`config.mk`:
```
export PLATFORM = ihp-sg13g2
export DESIGN_NAME = logic_op_unit_flat
export DESIGN_NICKNAME = d
export VERILOG_FILES = /design/src/rtl/logic_op_pkg.sv /design/src/rtl/logic_op_unit_if.sv /design/src/rtl/logic_op_fifo2.sv /design/src/rtl/logic_op_unit.sv /design/src/flat_wrapper.sv
export SDC_FILE = /design/constraint.sdc
export NUM_CORES = 1
export LEC_CHECK = 0
export CAP_MARGIN = 20
export CORE_MARGIN = 35
export CORE_UTILIZATION = 63
export DETAILED_ROUTE_END_ITERATION = 10
export DONT_BUFFER_PORTS = 1
export GPL_TIMING_DRIVEN = 0
export PLACE_DENSITY = 0.83
export RECOVER_POWER = 25
export SYNTH_ARGS = -nofsm -noshare
export SYNTH_HDL_FRONTEND = slang
export SYNTH_SLANG_ARGS = --single-unit
```
`constraint.sdc`:
```
create_clock -name clk -period 1.13 [get_ports clk]
set_input_delay 0.0565 -clock clk [delete_from_list [all_inputs] [get_ports clk]]
set_output_delay 0.0565 -clock clk [all_outputs]
set_load 0.05 [all_outputs]
```
`src/rtl/logic_op_pkg.sv`:
```
// logic_op_pkg: shared types, legal parameter ranges and the operation
// function for logic_op_unit.
package logic_op_pkg;

    // Operation codes; all eight values are defined.
    typedef enum logic [2:0] {
        OP_AND  = 3'd0,
        OP_OR   = 3'd1,
        OP_XOR  = 3'd2,
        OP_NAND = 3'd3,
        OP_NOR  = 3'd4,
        OP_XNOR = 3'd5,
        OP_PASS = 3'd6,
        OP_NOT  = 3'd7
    } op_e;

    localparam int WIDTH_MIN  = 1;
    localparam int WIDTH_MAX  = 64;
    localparam int NUM_IN_MIN = 2;
    localparam int NUM_IN_MAX = 8;

    // Combine the first num_in operands (each WIDTH_MAX wide, zero-padded)
    // under op. The inverted ops complement the full NUM_IN-wide reduction,
    // so XNOR is per-bit even parity rather than a pairwise chain.
    function automatic logic [WIDTH_MAX-1:0] op_compute(
        input op_e                              op,
        input logic [NUM_IN_MAX*WIDTH_MAX-1:0]  ops,
        input int                               num_in
    );
        logic [WIDTH_MAX-1:0] r_and;
        logic [WIDTH_MAX-1:0] r_or;
        logic [WIDTH_MAX-1:0] r_xor;
        logic [WIDTH_MAX-1:0] r;
        r_and = ops[0 +: WIDTH_MAX];
        r_or  = ops[0 +: WIDTH_MAX];
        r_xor = ops[0 +: WIDTH_MAX];
        for (int k = 1; k < NUM_IN_MAX; k++) begin
            if (k < num_in) begin
                r_and = r_and & ops[k*WIDTH_MAX +: WIDTH_MAX];
                r_or  = r_or  | ops[k*WIDTH_MAX +: WIDTH_MAX];
                r_xor = r_xor ^ ops[k*WIDTH_MAX +: WIDTH_MAX];
            end
        end
        case (op)
            OP_AND:  r = r_and;
            OP_OR:   r = r_or;
            OP_XOR:  r = r_xor;
            OP_NAND: r = ~r_and;
            OP_NOR:  r = ~r_or;
            OP_XNOR: r = ~r_xor;
            OP_PASS: r = ops[0 +: WIDTH_MAX];
            default: r = ~ops[0 +: WIDTH_MAX];
        endcase
        return r;
    endfunction

endpackage

```
`src/rtl/logic_op_unit_if.sv`:
```
// logic_op_unit_if: operand/result stream bundle for logic_op_unit.
// Optional reduction outputs exist only with LOGIC_OP_UNIT_REDUCE_EN.
//
// Handshake: a transfer happens on a rising edge where valid && ready are
// both high. The producer holds valid/payload until accepted; ready never
// depends combinationally on valid, and the unit's ready/valid come from
// registered FIFO occupancy only.
interface logic_op_unit_if #(
    parameter int WIDTH  = 8,
    parameter int NUM_IN = 2,
    parameter int CNT_W  = 16
);
    logic                    in_valid;
    logic                    in_ready;
    logic [2:0]              in_op;
    logic [NUM_IN*WIDTH-1:0] in_data;
    logic                    out_valid;
    logic                    out_ready;
    logic [WIDTH-1:0]        out_data;
    logic [CNT_W-1:0]        res_count;
`ifdef LOGIC_OP_UNIT_REDUCE_EN
    logic                    out_red_and;
    logic                    out_red_or;
    logic                    out_red_xor;
`endif

    // Producer/consumer side (drives operands, accepts results)
    modport master (
        output in_valid, in_op, in_data, out_ready,
        input  in_ready, out_valid, out_data, res_count
`ifdef LOGIC_OP_UNIT_REDUCE_EN
        , input out_red_and, out_red_or, out_red_xor
`endif
    );

    // The logic unit itself
    modport slave (
        input  in_valid, in_op, in_data, out_ready,
        output in_ready, out_valid, out_data, res_count
`ifdef LOGIC_OP_UNIT_REDUCE_EN
        , output out_red_and, out_red_or, out_red_xor
`endif
    );

endinterface

```
`src/rtl/logic_op_fifo2.sv`:
```
// logic_op_fifo2: 2-entry in-order buffer. Entry e0 is always the head, so
// the read data comes straight from a register. Ready/valid are decoded
// from the registered occupancy count only.
module logic_op_fifo2 #(
    parameter int PW = 8
) (
    input  logic          clk,
    input  logic          rst,
    input  logic          wr_valid,
    output logic          wr_ready,
    input  logic [PW-1:0] wr_data,
    output logic          rd_valid,
    input  logic          rd_ready,
    output logic [PW-1:0] rd_data
);
    logic [1:0]    count;
    logic [PW-1:0] e0;
    logic [PW-1:0] e1;
    logic          push;
    logic          pop;

    assign wr_ready = (count != 2'd2);
    assign rd_valid = (count != 2'd0);
    assign rd_data  = e0;
    assign push     = wr_valid && wr_ready;
    assign pop      = rd_valid && rd_ready;

    // Occupancy and storage update; push+pop at count 1 replaces the head.
    always_ff @(posedge clk or posedge rst) begin
        if (rst) begin
            count <= 2'd0;
            e0    <= '0;
            e1    <= '0;
        end else begin
            case (count)
                2'd0: begin
                    if (push) begin
                        e0    <= wr_data;
                        count <= 2'd1;
                    end
                end
                2'd1: begin
                    if (push && pop) begin
                        e0 <= wr_data;
                    end else if (push) begin
                        e1    <= wr_data;
                        count <= 2'd2;
                    end else if (pop) begin
                        count <= 2'd0;
                    end
                end
                default: begin
                    // Full: no push is possible, a pop promotes e1.
                    if (pop) begin
                        e0    <= e1;
                        count <= 2'd1;
                    end
                end
            endcase
        end
    end

endmodule

```
`src/rtl/logic_op_unit.sv`:
```
// logic_op_unit: registered NUM_IN-operand bitwise logic unit with a
// 2-entry output buffer and a saturating delivered-result counter.
// Optional feature macro: LOGIC_OP_UNIT_REDUCE_EN (per-entry AND/OR/XOR
// reductions of the result word).
module logic_op_unit
    import logic_op_pkg::*;
#(
    parameter int WIDTH  = 8,
    parameter int NUM_IN = 2,
    parameter int CNT_W  = 16
) (
    input  logic            clk,
    input  logic            rst,
    logic_op_unit_if.slave  bus
);
`ifdef LOGIC_OP_UNIT_REDUCE_EN
    localparam int PW = WIDTH + 3;
`else
    localparam int PW = WIDTH;
`endif

    if (WIDTH < WIDTH_MIN || WIDTH > WIDTH_MAX) begin : g_bad_width
        $error("logic_op_unit: WIDTH out of range");
    end
    if (NUM_IN < NUM_IN_MIN || NUM_IN > NUM_IN_MAX) begin : g_bad_num_in
        $error("logic_op_unit: NUM_IN out of range");
    end

    logic [NUM_IN_MAX*WIDTH_MAX-1:0] ops_pad;
    logic [WIDTH-1:0]                result;
    logic [PW-1:0]                   wr_payload;
    logic [PW-1:0]                   rd_payload;
    logic                            out_valid_i;

    // Spread the packed operands into the function's fixed-size slots.
    always_comb begin
        ops_pad = '0;
        for (int k = 0; k < NUM_IN; k++) begin
            ops_pad[k*WIDTH_MAX +: WIDTH] = bus.in_data[k*WIDTH +: WIDTH];
        end
    end

    assign result = WIDTH'(op_compute(op_e'(bus.in_op), ops_pad, NUM_IN));

`ifdef LOGIC_OP_UNIT_REDUCE_EN
    assign wr_payload      = {^result, |result, &result, result};
    assign bus.out_red_and = rd_payload[WIDTH];
    assign bus.out_red_or  = rd_payload[WIDTH+1];
    assign bus.out_red_xor = rd_payload[WIDTH+2];
`else
    assign wr_payload = result;
`endif

    logic_op_fifo2 #(.PW(PW)) u_fifo (
        .clk      (clk),
        .rst      (rst),
        .wr_valid (bus.in_valid),
        .wr_ready (bus.in_ready),
        .wr_data  (wr_payload),
        .rd_valid (out_valid_i),
        .rd_ready (bus.out_ready),
        .rd_data  (rd_payload)
    );

    assign bus.out_valid = out_valid_i;
    assign bus.out_data  = rd_payload[WIDTH-1:0];

    // Count delivered results, holding at the all-ones maximum.
    always_ff @(posedge clk or posedge rst) begin
        if (rst) begin
            bus.res_count <= '0;
        end else if (out_valid_i && bus.out_ready && (bus.res_count != {CNT_W{1'b1}})) begin
            bus.res_count <= bus.res_count + 1'b1;
        end
    end

endmodule

```
`src/flat_wrapper.sv`:
```
// flat-port wrapper written by rule: the top's interface ports become plain ports
module logic_op_unit_flat import logic_op_pkg::*;
#(
    parameter int WIDTH  = 8,
    parameter int NUM_IN = 2,
    parameter int CNT_W  = 16
)
  (clk, rst, bus_in_valid, bus_in_op, bus_in_data, bus_out_ready, bus_in_ready, bus_out_valid, bus_out_data, bus_res_count);
  logic_op_unit_if #(.WIDTH(WIDTH), .NUM_IN(NUM_IN), .CNT_W(CNT_W)) bus_i ();
  input  logic clk;
  input  logic rst;
  input wire logic [$bits(bus_i.in_valid)-1:0] bus_in_valid;
  input wire logic [$bits(bus_i.in_op)-1:0] bus_in_op;
  input wire logic [$bits(bus_i.in_data)-1:0] bus_in_data;
  input wire logic [$bits(bus_i.out_ready)-1:0] bus_out_ready;
  output wire logic [$bits(bus_i.in_ready)-1:0] bus_in_ready;
  output wire logic [$bits(bus_i.out_valid)-1:0] bus_out_valid;
  output wire logic [$bits(bus_i.out_data)-1:0] bus_out_data;
  output wire logic [$bits(bus_i.res_count)-1:0] bus_res_count;
  assign bus_i.in_valid = bus_in_valid;
  assign bus_i.in_op = bus_in_op;
  assign bus_i.in_data = bus_in_data;
  assign bus_i.out_ready = bus_out_ready;
  assign bus_in_ready = bus_i.in_ready;
  assign bus_out_valid = bus_i.out_valid;
  assign bus_out_data = bus_i.out_data;
  assign bus_res_count = bus_i.res_count;
  logic_op_unit #(.WIDTH(WIDTH), .NUM_IN(NUM_IN), .CNT_W(CNT_W)) u_core (.clk(clk), .rst(rst), .bus(bus_i));
endmodule
```
==> results of run 1 <==
[what timing repair did]
| item | in CTS | in global routing |
|---|---|---|
| hold buffers | 1 | 0 |
| endpoints found under the hold margin | 1 | 0 |
| setup buffers | 7 | 3 |
| pin swaps | 5 | 9 |
| setup endpoints to repair | 16 | 25 |
| gates resized for setup | 8 | 10 |
[state kept, by name (all words and copies together) (netlist names)]
signal                 flops
u_core.bus.res_count      16
u_core.u_fifo.e1           8
u_core.u_fifo.rd_data      8
u_core.u_fifo.count        2
[worst max-delay path, delay by kind of cell (launching register included)]
family / cells / cell delay, ns
flip-flops: 1 / 0.28
AND/OR/NAND/NOR: 4 / 0.66
multiplexers: 1 / 0.15
[worst paths after layout]
check / cells after the start / slack (ns) / from / endpoint
max: 5 / -0.08 / u_core.bus.res_count[3] / u_core.bus.res_count[14]
min: 3 / 0.04 / bus_in_valid / u_core.u_fifo.count[0]
max reg2reg: 5 / -0.08 / u_core.bus.res_count[3] / u_core.bus.res_count[14]
min reg2reg: 1 / 0.32 / u_core.u_fifo.e1[0] / u_core.u_fifo.e1[0]
max in group asynchronous: 3 / 0.57 / rst / u_core.bus.res_count[3]
min in group asynchronous: 2 / 0.22 / rst / u_core.u_fifo.e1[4]
[routing by layer]
metal,global-route usage (%),wire [um]
Metal5,0,0
Metal4,0,134
Metal3,9.28,4100
Metal2,11.3,3980
[where the power goes]
| part | internal [uW] | switching (uW) | total [uW] |
|---|---|---|---|
| Combinational | 276 | 279 | 555 |
| Clock | 317 | 290 | 607 |
| Sequential | 2080 | 496 | 2580 |
[cells in the mapped netlist, types with 2 or more instances]
cell type and number:
nand3_1 13, a21o_1 9, dfrbpq_1 34, nand4_1 4, nand2_1 36, buf_2 5
xnor2_1 7, and2_1 2, a21oi_1 15, xor2_1 2, inv_1 7, a221oi_1 14
nor2b_1 10, and4_1 4, nand2b_1 12, buf_8 2, buf_1 7, nor3_1 2
mux2_1 11, nor3_2 2, nor2_1 23, o21ai_1 25
[through the flow]
| step | instances | total power (uW) | setup WS, ns | utilization [%] |
|---|---|---|---|---|
| after floorplan | 253 | 2940 | 0.00662 | - |
| after CTS | 292 | 3750 | -0.0471 | 75.9 |
| after global routing | 293 | 3900 | -0.131 | 76.6 |
| after global placement | 253 | 3080 | -0.107 | 69.4 |
| after detailed placement | 268 | 3120 | -0.120 | 71.4 |
| final | 293 | 3740 | -0.0760 | 76.6 |
[cell families after synthesis]
kind of cell,Yosys count,synth area share (%)
multiplexers,11,5.17
AND/OR/NAND/NOR,113,25.4
flip-flops,34,43.2
XOR/XNOR,9,3.39
AO/OA/AOI/OAI,64,18.0
buffers and inverters,22,4.89
[layout make-up]
class	count	area, um^2
Multi-Input combinational cell	197	2030
Sequential cell	34	1690
Fill cell	242	1300
Timing Repair Buffer	24	198
Buffer	14	143
Clock buffer	10	138
Inverter	8	47.2
Clock inverter	6	32.7
==> results.toml, run 1 <==
[timing]
whs_ns = 0.0408
drv_fanout = 0
hold_violations = 0
maxSlewHeadroom_pct = 85.0
setup_slack_ns = -0.0760
tns_ns = -0.229
fin_crit_ns = 1.21
finalCritPeriodShare_pct = 107
grt_setup_unrepaired = "true"
setup-violations-final = 8
finClkSkew_ns = 0.00565
worstMarginPinSlew_ns = 0.375
fmax_ghz = 0.829
maxSlewViolCount = 0

[placement]
dp_hpwl_mm = 6.40
place_area_mm2 = 0.00399
portBuffers = 0
routabilityCongestion = 0.513

[worst_hold_path]
hp-class = "in2reg"

[cells_and_area]
final_common_cell = "nand2_1"
final_nets = 311
drive_gt1_share_pct = 17.1
n_antenna_cell = 0
final_cell_area_mm2 = 0.00428
final_cell_mix = "35 x nand2_1, 26 x buf_1, 25 x o21ai_1, 21 x nor2_1, 18 x dfrbpq_1"
area_delta_synth_final_pct = 10.9

[drt]
detail-route-antenna-nets = 0
drt_wl_total_mm = 8.21
vias = 1867
routed_via_density = 6.37
drc = 0
drt_iter0_markers = 143
wire_per_inst_um = 28.0
drtPass1Iterations = 4

[die]
die_x_um = 148
die-area_mm2 = 0.0220
core.rowCount = 19
tap_cells = 0
die_height_um = 148
start_util_pct = 69.1
core_mm2 = 0.00558
io_pins = 49

[clock_network]
cts_tree = "done"
cts_buffers = 9
cts.path.max_buffers = 2
clk_pin_slew_ns = 0.04
insertion_delay_ns = 0.22
cts_num_sinks = 34
htreeDepth = 3
cts_root_buffer = "buf_4"

[logic_synthesis]
synth.distinct_cells = 29
synth_fp_nets = 276
yosysSeqAreaShare_pct = 43.2
synth.top_cell.area_share_pct = 43.2
yosys_most_used_dff = "dfrbpq_1"
ys.warnings.count = 1
synth.cell_area_mm2 = 0.00386
synth_cells = 253
synth_largest_area_cell = "dfrbpq_1"
synth.avg_cell_area_um2 = 15.3
synth_area_leaders = "dfrbpq_1 43%, nand2_1 6.8%, o21ai_1 5.9%"
ys_ff_latch = 34

[job]
maxCapViolations = 0

[setup_path]
critPathMaxStageDelay_ns = 0.28
crit_arrival_ns = 1.31
cp_max_fo = 4
cp-start-kind = "flop"
cp.required_ns = 1.24
crit_slowest_cell = "dfrbpq_2"
critPathCaptureType = "flop"
path_class = "reg2reg"
crit_chain = "nand3_1 -> nor3_2 -> and2_2 -> and4_1 -> mux2_1"

[pwr]
cellPowerDensity_mw_per_mm2 = 873
peakVddDrop_uv = 6040
p_leak_uw = 0.109

[global_route]
antenna_found_initial = 0
grt_max_degree = 9
grt_usage_pct = 5.10
grt_pass1_wl_mm = 12.5
grt_pass1_vias = 1890
gr-total-overflow = 0

[status]
violations = "setup timing"
outcome = "complete, but fails checks"
Note: power is estimated with default switching activity, not from simulation.
==> inputs of run 2 (changes only) <==
--- a/config.mk
+++ b/config.mk
@@ -15,4 +15,5 @@
 export RECOVER_POWER = 25
 export SYNTH_ARGS = -nofsm -noshare
 export SYNTH_HDL_FRONTEND = slang
+export SYNTH_HIERARCHICAL = 1
 export SYNTH_SLANG_ARGS = --single-unit
==> run 2 against run 1 <==
Net effect:
- highest routed layer unchanged
- clock power about the same
- register-to-register slack better by 0.04 ns
- largest power group unchanged
- combinational power up 18%
- the run still ends with setup timing unresolved
- global-route usage about the same
- sequential power up 7%
- critical path depth up 3
- first-iteration DRC count up 3.5%
- fmax up 3.9%
==> results.toml, run 2 <==
[global_route]
grt_pass1_wl_mm = 12.5
grt_max_degree = 9
grt_pass1_vias = 1866
grt_usage_pct = 5.05
antenna_found_initial = 0
gr-total-overflow = 0

[timing]
setup-violations-final = 7
finClkSkew_ns = 0.00610
fin_crit_ns = 1.16
grt_setup_unrepaired = "true"
whs_ns = 0.0462
hold_violations = 0
fmax_ghz = 0.861
setup_slack_ns = -0.0312
finalCritPeriodShare_pct = 103
maxSlewViolCount = 0
worstMarginPinSlew_ns = 0.270
maxSlewHeadroom_pct = 89.2
drv_fanout = 0

[placement]
portBuffers = 0
placedCellCount = 255
routabilityCongestion = 0.513
dp_hpwl_mm = 6.31

[die]
die_height_um = 149
die_x_um = 149
start_util_pct = 65.7
tap_cells = 0
core.rowCount = 20
io_pins = 49
core_mm2 = 0.00595
die-area_mm2 = 0.0221

[pwr]
clockPowerShare_pct = 15.1
pwr-share-seq_pct = 68.6
switching_share_pct = 30.2
switchingPower_uw = 1210
p_leak_uw = 0.126
intPower_uw = 2800
pwr-share-comb_pct = 16.3
peakVddDrop_uv = 4260
cellPowerDensity_mw_per_mm2 = 907

[logic_synthesis]
ys_ff_latch = 34
synth.cell_area_mm2 = 0.00391
yosys_most_used_dff = "dfrbpq_1"
synth_area_leaders = "dfrbpq_1 43%, mux2_1 13%, o21ai_1 5.6%"
ys.warnings.count = 5
synth.top_cell.area_share_pct = 42.6
synth_common_cells = "34 x dfrbpq_1, 29 x mux2_1, 24 x o21ai_1, 23 x nor2_1, 22 x a21oi_1"
yosysSeqAreaShare_pct = 42.6
synth.avg_cell_area_um2 = 16.1
synth_fp_nets = 265
synth_largest_area_cell = "dfrbpq_1"
synth.most_common_cell = "dfrbpq_1"
synth_cells = 242
synth.distinct_cells = 28

[setup_path]
cp-start-kind = "flop"
ff2ff_path_depth = 8
r2r-end = "u_core/bus.res_count[8]"
crit_arrival_ns = 1.25
rrSetupSlack_ns = -0.03
r2r_start = "u_core/u_fifo/count[0]"
path_class = "reg2reg"
cp.required_ns = 1.22
cp_max_fo = 3
critPathCaptureType = "flop"

[drt]
vias = 1973
drc = 0
route.metal3.wl_mm = 3.81
wire_per_inst_um = 29.3
drtPass1Iterations = 4
drt_iter0_markers = 148
detail-route-antenna-nets = 0
drt_wl_total_mm = 8.40
routed_via_density = 6.87
top_layer = "Metal4"
route.layer.metal2.wl_mm = 4.15
metal4_length_um = 431

[cells_and_area]
largest_register_ffs = 16
instances_no_fill = 287
final_nets = 305
final_common_cell = "buf_1"
n_antenna_cell = 0
final_cell_mix = "30 x buf_1, 29 x mux2_1, 24 x o21ai_1, 21 x nor2_1, 19 x a21oi_1"
largest_register = "u_core/bus.res_count"
area_delta_synth_final_pct = 13.2
drive_gt1_share_pct = 19.9

[job]
maxCapViolations = 0

[worst_hold_path]
min_path_cells = 3
hp-class = "in2reg"
min_to = "u_core/bus.res_count[0]"
hp-start = "bus_out_ready"

[clock_network]
cts_tree = "done"
clk_pin_slew_ns = 0.04
cts_buffers = 9
cts_root_buffer = "buf_4"
cts.path.max_buffers = 2
cts_num_sinks = 34
htreeDepth = 3
insertion_delay_ns = 0.22

[status]
violations = "setup timing"
outcome = "complete, but fails checks"
run 2: kinds of logic (layout without fill, tap and decap cells):
group | after synthesis | count (layout) | share of synthesized area, %
AO/OA/AOI/OAI | 61 | 61 | 16.2
flip-flops | 34 | 34 | 42.6
multiplexers | 29 | 29 | 13.5
buffers and inverters | 20 | 65 | 4.22
AND/OR/NAND/NOR | 94 | 94 | 22.0
XOR/XNOR | 4 | 4 | 1.49
run 2: how the worst max path moves through the flow:
stage	startpoint	to	slack [ns]	cells past startpoint
6_report	u_core/u_fifo/count[0]	u_core/bus.res_count[8]	-0.03	8
3_5_place_dp	u_core/u_fifo/count[1]	u_core/bus.res_count[13]	-0.27	7
2_1_floorplan	u_core/u_fifo/count[1]	u_core/bus.res_count[13]	-0.10	7
4_1_cts	u_core/bus.res_count[10]	u_core/bus.res_count[14]	0.004	5
3_3_place_gp	u_core/u_fifo/count[1]	u_core/bus.res_count[13]	-0.22	7
5_1_grt	u_core/bus.res_count[9]	u_core/bus.res_count[14]	-0.07	5
run 2: stage by stage:
stage | power, uW | utilization, % | TNS (ns) | worst slack, ns | area [um^2]
after floorplan | 3180 | - | -0.744 | -0.102 | 3950
after global placement | 3340 | 66.3 | -3.00 | -0.221 | 3950
final | 4020 | 74.4 | -0.126 | -0.0312 | 4430
after CTS | 4010 | 73.1 | 0 | 0.00361 | 4350
after detailed placement | 3380 | 67.9 | -4.18 | -0.271 | 4040
after global routing | 4170 | 74.4 | -0.547 | -0.0727 | 4430
run 2: critical path, cell delays in order (launching register included):
cell and delay, ns:
dfrbpq_2 0.20, nor2_2 0.05, inv_4 0.07, nand4_1 0.17, buf_2 0.13, nor3_2 0.12, buf_2 0.13, a21oi_1 0.08
a21oi_1 0.09
run 2: what timing repair did:
| item | CTS | global route |
|---|---|---|
| hold buffers | 2 | 0 |
| endpoints found under the hold margin | 1 | 0 |
| setup endpoints to repair | 17 | 18 |
| setup buffers | 12 | 3 |
| pin swaps | 6 | 5 |
| resized for setup | 12 | 9 |
run 2: power by group through the flow:
stage	Clock (uW)	Sequential, uW	Combinational, uW
floorplan	0	2670	509
global placement	0	2770	565
detailed placement	0	2780	597
CTS	612	2770	628
global route	653	2800	708
finish	607	2760	653
run 2: layout make-up:
class	instances	area (um^2)
Multi-Input combinational cell	188	2150
Sequential cell	34	1700
Fill cell	245	1530
Timing Repair Buffer	30	261
Clock buffer	10	138
Buffer	11	98.0
Inverter	8	49.0
Clock inverter	6	32.7
run 2: layer usage:
metal / vias up / global-route usage, %
Metal1: 981 / -
Metal3: 77 / 8.12
Metal4: 0 / 0
Metal2: 915 / 12.5
Metal5: - / 0
==> inputs of run 3 (changes only) <==
--- a/config.mk
+++ b/config.mk
@@ -6,11 +6,12 @@
 export NUM_CORES = 1
 export LEC_CHECK = 0
 export CAP_MARGIN = 20
-export CORE_MARGIN = 35
+export CORE_MARGIN = 22
 export CORE_UTILIZATION = 63
 export DETAILED_ROUTE_END_ITERATION = 10
 export DONT_BUFFER_PORTS = 1
 export GPL_TIMING_DRIVEN = 0
+export HOLD_SLACK_MARGIN = 0.02
 export PLACE_DENSITY = 0.83
 export RECOVER_POWER = 25
 export SYNTH_ARGS = -nofsm -noshare
==> run 3 against run 2 <==
Net effect:
- the flow still finishes with violations (setup timing)
- worst hold slack got worse by 0.013 ns
- final area rose by 1.8%
- clock power about the same
- worst setup slack lost 0.065 ns
- fmax decreased by 5.3%
- cell count up 3.1%
- register-to-register slack worse by 0.06 ns
- first-iteration DRC count fell by 21%
- sequential power hardly changed
- critical path depth shrank 1
- sequential cell count unchanged
- power is 0.45% higher
- critical endpoint is now u_core/bus.res_count[11]
==> results.toml, run 3 (synthesis results as in run 2) <==
[status]
outcome = "complete, but fails checks"
violations = "setup timing"

[cells_and_area]
area_delta_synth_final_pct = 15.3
n_antenna_cell = 0
final_common_cell = "buf_1"
largest_register = "u_core/bus.res_count"
utilization_pct = 76.2
drive_gt1_share_pct = 19.9
largest_register_ffs = 16
final_nets = 314
final_cell_mix = "36 x buf_1, 29 x mux2_1, 24 x o21ai_1, 21 x nor2_1, 20 x a21oi_1"

[setup_path]
rrSetupSlack_ns = -0.1
startpoint = "u_core/u_fifo/count[0]"
path_class = "reg2reg"
crit_arrival_ns = 1.33
cp_max_fo = 4
critPathCaptureType = "flop"
r2r-end = "u_core/bus.res_count[11]"
cp.required_ns = 1.23
cp-start-kind = "flop"
ff2ff_path_depth = 7
r2r_start = "u_core/u_fifo/count[0]"

[worst_hold_path]
hp-class = "in2reg"
min_path_cells = 3
hp-start = "bus_out_ready"
min_to = "u_core/u_fifo/count[0]"

[timing]
maxSlewViolCount = 0
fmax_ghz = 0.816
finalCritPeriodShare_pct = 109
grt_setup_unrepaired = "true"
maxSlewHeadroom_pct = 90.5
drv_fanout = 0
finClkSkew_ns = 0.00429
setup_slack_ns = -0.0961
hold_violations = 0
fin_crit_ns = 1.23
worstMarginPinSlew_ns = 0.238
setup-violations-final = 13

[drt]
route.layer.metal2.wl_mm = 4.09
wire_per_inst_um = 26.7
drc = 0
metal4_length_um = 202
routed_via_density = 6.56
detail-route-antenna-nets = 0
drt_iter0_markers = 117
drt_wl_total_mm = 7.91
vias = 1942
route.metal3.wl_mm = 3.61
drtPass1Iterations = 4

[clock_network]
cts_num_sinks = 34
cts_root_buffer = "buf_4"
cts_buffers = 9
htreeDepth = 3
clk_pin_slew_ns = 0.04
cts_tree = "done"
cts.path.max_buffers = 2
insertion_delay_ns = 0.22

[global_route]
antenna_found_initial = 0
gr-total-overflow = 0
grt_max_degree = 9
grt_usage_pct = 7.15
grt_pass1_vias = 1964
grt_pass1_wl_mm = 12.4

[die]
die_x_um = 123
core.rowCount = 20
io_pins = 49
core_mm2 = 0.00591
tap_cells = 0
die_height_um = 123
start_util_pct = 66.1
die-area_mm2 = 0.0151

[placement]
routabilityCongestion = 0.517
dp_slack_ns = -0.284
dp_hpwl_mm = 5.61
portBuffers = 0

[pwr]
cellPowerDensity_mw_per_mm2 = 895
peakVddDrop_uv = 4130
p_leak_uw = 0.118
power_uw = 4030

[job]
maxCapViolations = 0
run 3: cell types whose count changed in the layout (fill, tap and decap cells not counted):
cell,delta
a21oi_1,+1
a21oi_2,-1
buf_1,+6
buf_2,+1
buf_4,+1
dlygate4sd3_1,+1
inv_1,-1
inv_2,+1
run 3: worst max path at each step:
stage	end	cells past startpoint
finish	u_core/bus.res_count[11]	7
global route	u_core/bus.res_count[11]	7
CTS	u_core/bus.res_count[7]	8
detailed placement	u_core/bus.res_count[13]	7
global placement	u_core/bus.res_count[13]	7
floorplan	u_core/bus.res_count[13]	7
run 3: layout make-up:
| type | count | area (um^2) |
|---|---|---|
| Fill cell | 247 | 1410 |
| Timing Repair Buffer | 39 | 345 |
| Clock buffer | 10 | 138 |
| Inverter | 8 | 50.8 |
| Clock inverter | 6 | 32.7 |
| Sequential cell | 34 | 1700 |
| Buffer | 11 | 98.0 |
| Multi-Input combinational cell | 188 | 2140 |
run 3: power by group:
part           internal [uW]  switching, uW  total (uW)
Clock                    317            291         609
Sequential              2140            592        2730
Combinational            362            328         690
run 3: repair_timing:
action,4_1_cts,5_1_grt
cloned,0,0
hold buffers,3,0
setup buffers,16,8
endpoints found under the hold margin,2,0
pin swaps,9,7
setup endpoints to repair,17,21
resized for setup,12,10
run 3: worst max-delay path, stage by stage, from the launching register on:
cell and delay (ns):
dfrbpq_2 0.21, nor2_2 0.05, inv_4 0.07, nand4_1 0.19, buf_2 0.15, nor4_2 0.15, buf_2 0.13, mux2_1 0.16
run 3: metal layers:
layer	track usage (%)	vias to the layer above	part of all wire, %
Metal5	0	-	0
Metal4	0	0	2.6
Metal3	11.4	49	46
Metal2	18.0	896	52
Metal1	-	997	-
run 3: metrics by stage:
stage                     instances  hold WS (ns)  setup TNS (ns)  instance area [um^2]
after global placement          242         0.122           -2.96                  3950
after global routing            296        0.0297           -1.10                  4510
after floorplan                 242         0.112          -0.744                  3950
final                           296        0.0330          -0.534                  4510
after detailed placement        254         0.117           -4.58                  4030
after CTS                       289        0.0260          -0.501                  4430
